==> src/rtl/debounce_fsm_if.sv <==
// Switch-side signal bundle for the debouncer: raw switch in, clean level and press tick out.
interface debounce_fsm_if;
    logic sw;
    logic db_level;
    logic db_tick;

    modport master (output sw, input db_level, input db_tick);
    modport slave  (input sw, output db_level, output db_tick);
endinterface

==> src/rtl/debounce_fsm.sv <==
// Switch debouncer: 4-state FSM plus a stability down-counter, registered level and press tick.
// Define DEBOUNCE_SYNC_EN to insert a 2-flop synchronizer on sw (adds 2 cycles of latency).
module debounce_fsm #(
    parameter int STABLE_CYCLES = 1000000
) (
    input  logic          clk,
    input  logic          reset,
    debounce_fsm_if.slave bus
);
    localparam int CNT_W = $clog2(STABLE_CYCLES + 1);
    localparam logic [CNT_W-1:0] CNT_LOAD = CNT_W'(STABLE_CYCLES - 1);

    typedef enum logic [1:0] {
        ZERO  = 2'b00,
        WAIT1 = 2'b01,
        ONE   = 2'b10,
        WAIT0 = 2'b11
    } state_t;

    state_t           state, state_n;
    logic [CNT_W-1:0] cnt, cnt_n;
    logic             sw_s;
    logic             level_q, tick_q;

`ifdef DEBOUNCE_SYNC_EN
    logic [1:0] sync_q;

    always_ff @(posedge clk) begin
        if (reset) sync_q <= 2'b00;
        else       sync_q <= {sync_q[0], bus.sw};
    end

    assign sw_s = sync_q[1];
`else
    assign sw_s = bus.sw;
`endif

    always_ff @(posedge clk) begin
        if (reset) begin
            state   <= ZERO;
            cnt     <= '0;
            level_q <= 1'b0;
            tick_q  <= 1'b0;
        end else begin
            state   <= state_n;
            cnt     <= cnt_n;
            level_q <= (state_n == ONE) || (state_n == WAIT0);
            // Only a qualified press counts; a WAIT0->ONE return is a rejected release glitch.
            tick_q  <= (state == WAIT1) && (state_n == ONE);
        end
    end

    // Counter is loaded only when entering a WAIT state, so it cannot underflow.
    always_comb begin
        state_n = state;
        cnt_n   = cnt;
        case (state)
            ZERO: begin
                if (sw_s) begin
                    state_n = WAIT1;
                    cnt_n   = CNT_LOAD;
                end
            end
            WAIT1: begin
                if (!sw_s)           state_n = ZERO;
                else if (cnt == '0)  state_n = ONE;
                else                 cnt_n   = cnt - 1'b1;
            end
            ONE: begin
                if (!sw_s) begin
                    state_n = WAIT0;
                    cnt_n   = CNT_LOAD;
                end
            end
            WAIT0: begin
                if (sw_s)            state_n = ONE;
                else if (cnt == '0)  state_n = ZERO;
                else                 cnt_n   = cnt - 1'b1;
            end
            default: state_n = ZERO;
        endcase
    end

    assign bus.db_level = level_q;
    assign bus.db_tick  = tick_q;
endmodule

==> src/flat_wrapper.sv <==
// flat-port wrapper written by rule: the top's interface ports become plain ports
module debounce_fsm_flat 
#(
    parameter int STABLE_CYCLES = 1000000
)
  (clk, reset, bus_sw, bus_db_level, bus_db_tick);
  debounce_fsm_if bus_i ();
  input  logic clk;
  input  logic reset;
  input wire logic [$bits(bus_i.sw)-1:0] bus_sw;
  output wire logic [$bits(bus_i.db_level)-1:0] bus_db_level;
  output wire logic [$bits(bus_i.db_tick)-1:0] bus_db_tick;
  assign bus_i.sw = bus_sw;
  assign bus_db_level = bus_i.db_level;
  assign bus_db_tick = bus_i.db_tick;
  debounce_fsm #(.STABLE_CYCLES(STABLE_CYCLES)) u_core (.clk(clk), .reset(reset), .bus(bus_i));
endmodule
==> config.mk <==
export PLATFORM = asap7
export DESIGN_NAME = debounce_fsm_flat
export DESIGN_NICKNAME = d
export VERILOG_FILES = /design/src/rtl/debounce_fsm_if.sv /design/src/rtl/debounce_fsm.sv /design/src/flat_wrapper.sv
export SDC_FILE = /design/constraint.sdc
export NUM_CORES = 1
export LEC_CHECK = 0
export BUFFER_PORTS_ARGS = -buffer_cell BUFx2_ASAP7_75t_R
export CORE_MARGIN = 1
export CORE_UTILIZATION = 63
export CORNER = BC
export CTS_BUF_LIST = BUFx8_ASAP7_75t_R
export DETAILED_ROUTE_END_ITERATION = 10
export PLACE_DENSITY = 0.83
export SLEW_MARGIN = 40
export SYNTH_ARGS = -nofsm -noshare
export SYNTH_HDL_FRONTEND = slang
export SYNTH_SLANG_ARGS = --single-unit
export TNS_END_PERCENT = 50
==> constraint.sdc <==
# times in ps, capacitances in fF
create_clock -name clk -period 200 [get_ports clk]
set_input_delay 30 -clock clk [delete_from_list [all_inputs] [get_ports clk]]
set_output_delay 30 -clock clk [all_outputs]
set_load 1 [all_outputs]
==> results of run 1 <==
-- Yosys cell counts (2+ instances only) --
master    instances  area share, %
BUFx2             3            1.1
AO21x1           11            4.8
DFFHQNx1         23             34
AND5x1            2            1.2
OR3x1             3            1.3
AND4x1            5            2.6
XNOR2x2           2            1.6
AOI221x1          4            4.1
OR4x1             3            1.5
AND2x2            7            3.1
XOR2x2            3            2.4
AND3x1           15            6.6
OA211x2          11            6.5
OR5x1             2            1.2
AND5x2            2            2.9
INVx1            17            3.7
NOR2x1            4            1.8
OA21x2            4            2.1
NAND3x1           2            1.6
OR2x2             2           0.88
OAI21x1           2            1.2
AND4x2            3            1.8
NAND2x1          10            4.4
AOI21x1           8            4.7
-- state kept, by name, indices dropped and copies added (netlist names) --
signal               cells
u_core.bus.db_level      1
u_core.bus.db_tick       1
u_core.state             1
u_core.cnt              20
-- metal layers --
layer,wire [um],vias up,track usage (%)
M7,0,-,0
M6,0,0,0
M5,5,0,1.44
M4,33,7,1.48
M3,203,84,18.0
M2,133,817,19.1
M1,-,609,-
-- how the worst max path moves through the flow --
stage	startpoint	cells after the start	end	slack (ps)
finish	u_core.cnt[4]	5	u_core.cnt[15]	14
global route	u_core.cnt[3]	5	u_core.cnt[15]	11
CTS	u_core.cnt[4]	5	u_core.cnt[15]	15
detailed placement	u_core.cnt[4]	5	u_core.cnt[7]	12
global placement	u_core.cnt[4]	5	u_core.cnt[7]	12
floorplan	u_core.cnt[1]	6	u_core.cnt[7]	6
-- cell families after synthesis --
kind of cell	count (synthesis)	share of synthesized area, %
buf+inv	23	6.30
flops	23	33.7
simple gates	60	30.8
xor+xnor	5	4.03
compound gates	42	25.1
-- power groups by stage --
| stage | registers [uW] | clock network [uW] | logic (uW) |
|---|---|---|---|
| after global routing | 197 | 129 | 137 |
| after CTS | 197 | 126 | 131 |
| after detailed placement | 202 | 0 | 130 |
| after global placement | 201 | 0 | 128 |
| after floorplan | 206 | 0 | 96.6 |
| final | 197 | 125 | 131 |
-- area by class of cell --
| cell class | count | area, um^2 | share of cell area, % |
|---|---|---|---|
| Timing Repair Buffer | 26 | 2.22 | 9.48 |
| Multi-Input combinational cell | 107 | 11.9 | 51.0 |
| Clock inverter | 1 | 0.0437 | 0.187 |
| Sequential cell | 23 | 6.71 | 28.7 |
| Clock buffer | 3 | 0.525 | 2.24 |
| Tap cell | 40 | 1.17 | 4.99 |
| Inverter | 18 | 0.802 | 3.43 |
-- through the flow --
step | power (uW) | util, % | instance area (um^2)
after CTS | 454 | 77.9 | 23.4
final | 453 | 77.9 | 23.4
after detailed placement | 332 | 76.0 | 22.8
after floorplan | 303 | - | 19.9
after global placement | 330 | 76.0 | 22.8
after global routing | 463 | 77.9 | 23.4
==> impl_metrics.csv, run 1 <==
group,metric,value,unit
yosys,synth.yosys.seq_area_share,33.7,%
detailed_routing,vias_per_cell,6.96,
yosys,syn_area,19.9,um^2
yosys,synth_cells,153,
sta,finClkSkew,1.42,ps
setup_path,crit_chain,"AND5x2 > AND5x2 > AOI21x1 > AO21x1 > AOI21x1",
yosys,ys_types,29,
clock_tree,cts_tree,"done",
pwr,p_int,320,uW
setup_path,reg2reg_to,"u_core.cnt[15]",
detailed_routing,dr.first_iter.drc_count,33,
setup_path,crit_type,"reg -> reg",
clock_tree,clock_path_buffers,2,
layout,drive_gt1_share,36.5,%
pwr,swShare,29.3,%
setup_path,cp_slowest_cell,"DFFHQNx1",
yosys,yosys_register_bits,23,
grt,grt_overflow,0,
floorplanning,dieArea,58.0,um^2
detailed_routing,ant_nets,0,
layout,final_cells,218,
layout,mostFrequentLayoutCells,"DFFHQNx1, BUFx3, INVx1",
layout,fillers,141,
setup_path,critical-path-top-delay-family,"compound AO/OA/AOI/OAI gates",
setup_path,ff2ff_path_depth,5,
pwr,netSwitchingPower,133,uW
placement,post-dp-hpwl,289,um
clock_tree,cts_made_buffers,3,
setup_path,cp_data_required_time,224,ps
floorplanning,initial_utilization,66.2,%
clock_tree,ctsHtreeMaxLevel,1,
hold_path,worstHoldPathCells,2,
placement,pre_cts_ws,12.1,ps
sta,worst_slack,14.2,ps
yosys,synth-async-reset-ratio,0,%
grt,grt_max_degree,13,
placement,gp_congestion,0.506,
setup_path,crit_path_end_kind,"register",
yosys,synth.avg_cell_area,0.130,um^2
detailed_routing,finalWirelength,376,um
hold_path,min_from,"reset",
pwr,power_frac_comb,29.0,%
placement,place_inst,214,
pwr,leakage,0.0148,uW
hold_path,worstHoldPathType,"in -> reg",
floorplanning,rows,20,
sta,hold_viol_final,0,
sta,setup-tns-final,0,ps
grt,grt_first_pass_wirelength,636,um
sta,min_period,186,ps
clock_tree,cts-root-buf,"BUFx8",
placement,port_buffers,4,
clock_tree,postCtsSetupRepairBufs,0,
setup_path,startpoint_type,"register",
sta,slew_headroom,76.4,%
yosys,ys.flop_type,"DFFHQNx1",
floorplanning,die_w,7.62,um
sta,drv_slew,0,
setup_path,crit_arrival,210,ps
setup_path,r2r-start,"u_core.cnt[4]",
clock_tree,cts_hold_buf,0,
pwr,peakVddDrop,11.9,mV
layout,final_common_cell,"DFFHQNx1",
layout,layout.nets,182,
layout,antennaDiodeCount,0,
detailed_routing,post-route-drc-count,0,
floorplanning,die_h,7.62,um
setup_path,crit_path_max_fanout,12,
sta,tightest_slew,75.6,ps
sta,setup_viol_count_final,0,
flow_run,max-cap-violations,0,
floorplanning,ios,5,
grt,track_usage,8.30,%
hold_path,min_to,"u_core.cnt[9]",
floorplanning,core_area,30.0,um^2
layout,area.growth.synth_to_final,17.6,%
detailed_routing,drt_pass1_iterations,4,
yosys,synth_fp_nets,156,
detailed_routing,vias,1517,
detailed_routing,wl_per_cell,1.72,um
sta,fin_hold_ws,10.5,ps
setup_path,cp_slowest_stage_delay,45,ps
pwr,power_density,19400,mW/mm^2
clock_tree,clkLatencyLatePin,35,ps
setup_path,path_buf_inv,0,
clock_tree,cts_sinks,23,
sta,rsz0062_at_grt,"no",
sta,timing.fmax,5380,MHz
status,status,"finished clean",
grt,grt_pass1_vias,1437,
pwr,clockPowerShare,27.5,%
yosys,yosysWarningCount,1,
sta,period_share,92.9,%
pwr,power_frac_seq,43.4,%
clock_tree,clkTransAtPathRegs,13,ps
clock_tree,cts_resized,0,
setup_path,r2r_setup_slack,14,ps
No activity file was read; power rests on OpenSTA's default activity.
==> run 2: changes to the inputs <==
--- a/config.mk
+++ b/config.mk
@@ -12,6 +12,7 @@
 export CTS_BUF_LIST = BUFx8_ASAP7_75t_R
 export DETAILED_ROUTE_END_ITERATION = 10
 export PLACE_DENSITY = 0.83
+export RECOVER_POWER = 100
 export SLEW_MARGIN = 40
 export SYNTH_ARGS = -nofsm -noshare
 export SYNTH_HDL_FRONTEND = slang
==> run 2 against run 1 <==
Clock power hardly changed. Sequential share of layout area grew 0.27 points. Sequential cell count unchanged. Count of clock-buffer cells in the layout did not move. Die area did not move. First-iteration DRC count shrank 30%. Power shrank 0.47%. Routed wire length rose by 0.27%. Via count increased by 1.6%. Sequential power about the same. Setup slack lost 2.6 ps. Worst hold slack got worse by 0.11 ps. Critical endpoint unchanged.
==> impl_metrics.csv, run 2 (synthesis results as in run 1) <==
group,metric,value,unit
detailed_routing,vias,1542,
setup_path,crit_type,"reg -> reg",
layout,mostFrequentLayoutCells,"DFFHQNx1, BUFx3, INVx1",
sta,min_period,188,ps
clock_tree,cts_resized,0,
setup_path,cp_data_required_time,224,ps
detailed_routing,drt_pass1_iterations,4,
detailed_routing,finalWirelength,377,um
sta,tightest_slew,75.2,ps
detailed_routing,wl_per_cell,1.73,um
status,status,"finished clean",
flow_run,max-cap-violations,0,
setup_path,crit_path_max_fanout,12,
floorplanning,initial_utilization,66.2,%
placement,pre_cts_ws,12.1,ps
floorplanning,ios,5,
clock_tree,clkLatencyLatePin,35,ps
sta,hold_viol_final,0,
floorplanning,die_w,7.62,um
layout,area.growth.synth_to_final,16.5,%
clock_tree,postCtsSetupRepairBufs,0,
sta,period_share,94.2,%
clock_tree,cts_hold_buf,0,
clock_tree,cts_made_buffers,3,
detailed_routing,vias_per_cell,7.07,
sta,setup_viol_count_final,0,
setup_path,crit_arrival,213,ps
sta,finClkSkew,1.42,ps
setup_path,crit_path_end_kind,"register",
floorplanning,core_area,30.0,um^2
hold_path,worstHoldPathType,"in -> reg",
layout,antennaDiodeCount,0,
layout,largest_reg_flops,20,
placement,post-dp-hpwl,289,um
sta,drv_slew,0,
sta,rsz0062_at_grt,"no",
clock_tree,clock_path_buffers,2,
layout,final_common_cell,"DFFHQNx1",
layout,layout.nets,182,
clock_tree,ctsHtreeMaxLevel,1,
sta,timing.fmax,5310,MHz
grt,grt_overflow,0,
sta,worst_slack,11.7,ps
pwr,power_density,19400,mW/mm^2
placement,port_buffers,4,
setup_path,startpoint_type,"register",
clock_tree,clkTransAtPathRegs,13,ps
floorplanning,rows,20,
clock_tree,cts_tree,"done",
sta,slew_headroom,76.5,%
sta,setup-tns-final,0,ps
detailed_routing,dr.first_iter.drc_count,23,
layout,final_cells,218,
floorplanning,die_h,7.62,um
clock_tree,cts-root-buf,"BUFx8",
grt,grt_first_pass_wirelength,636,um
detailed_routing,post-route-drc-count,0,
placement,gp_congestion,0.506,
layout,drive_gt1_share,35.4,%
pwr,peakVddDrop,11.9,mV
grt,grt_max_degree,13,
clock_tree,cts_sinks,23,
grt,grt_pass1_vias,1437,
layout,fillers,146,
layout,top_register,"u_core.cnt",
placement,place_inst,214,
setup_path,r2r_setup_slack,12,ps
pwr,leakage,0.0146,uW
floorplanning,dieArea,58.0,um^2
detailed_routing,ant_nets,0,
grt,track_usage,8.30,%
[run 2: cell count changes in the layout (fill, tap and decap cells not counted)]
cell,previous run,this run
AND4x1,5,6
AND4x2,3,2
AND5x1,2,3
AND5x2,2,1
BUFx2,4,6
BUFx3,22,20
[run 2: final cells by class]
class	count	area (um^2)	share of cell area, %
Clock inverter	1	0.0437	0.189
Sequential cell	23	6.71	28.9
Tap cell	40	1.17	5.03
Clock buffer	3	0.525	2.27
Inverter	18	0.802	3.46
Timing Repair Buffer	26	2.19	9.44
Multi-Input combinational cell	107	11.7	50.7
[run 2: where the power goes]
| group | total (uW) | internal (uW) | switching [uW] |
|---|---|---|---|
| Combinational | 129 | 62.3 | 66.8 |
| Clock | 125 | 69.4 | 55.4 |
| Sequential | 197 | 187 | 9.81 |
| Total | 451 | 319 | 132 |
[run 2: final timing paths]
kind / startpoint / endpoint / cells after the start
min: reset / u_core.cnt[9] / 2
max: u_core.cnt[4] / u_core.cnt[15] / 5
max reg2reg: u_core.cnt[4] / u_core.cnt[15] / 5
min reg2reg: u_core.cnt[15] / u_core.cnt[15] / 2
[run 2: worst max-delay path: stages (launching register included)]
cell and delay, ps:
DFFHQNx1 45, AND5x2 32, AND5x1 33, AOI21x1 29, AO21x1 28, AOI21x1 8
[run 2: routing by layer]
metal | wire length (um) | global-route usage [%]
M3 | 203 | 18.0
M6 | 0 | 0
M2 | 133 | 19.1
M5 | 5 | 1.44
M7 | 0 | 0
M4 | 34 | 1.48
[run 2: per-stage QoR]
stage | utilization [%] | instance area, um^2 | hold WS (ps) | power [uW]
6_report | 77.1 | 23.2 | 10.4 | 451
5_1_grt | 77.1 | 23.2 | 10.6 | 461
4_1_cts | 77.9 | 23.4 | 10.8 | 454
3_5_place_dp | 76.0 | 22.8 | 48.0 | 332
3_3_place_gp | 76.0 | 22.8 | 47.1 | 330
2_1_floorplan | - | 19.9 | 32.8 | 303
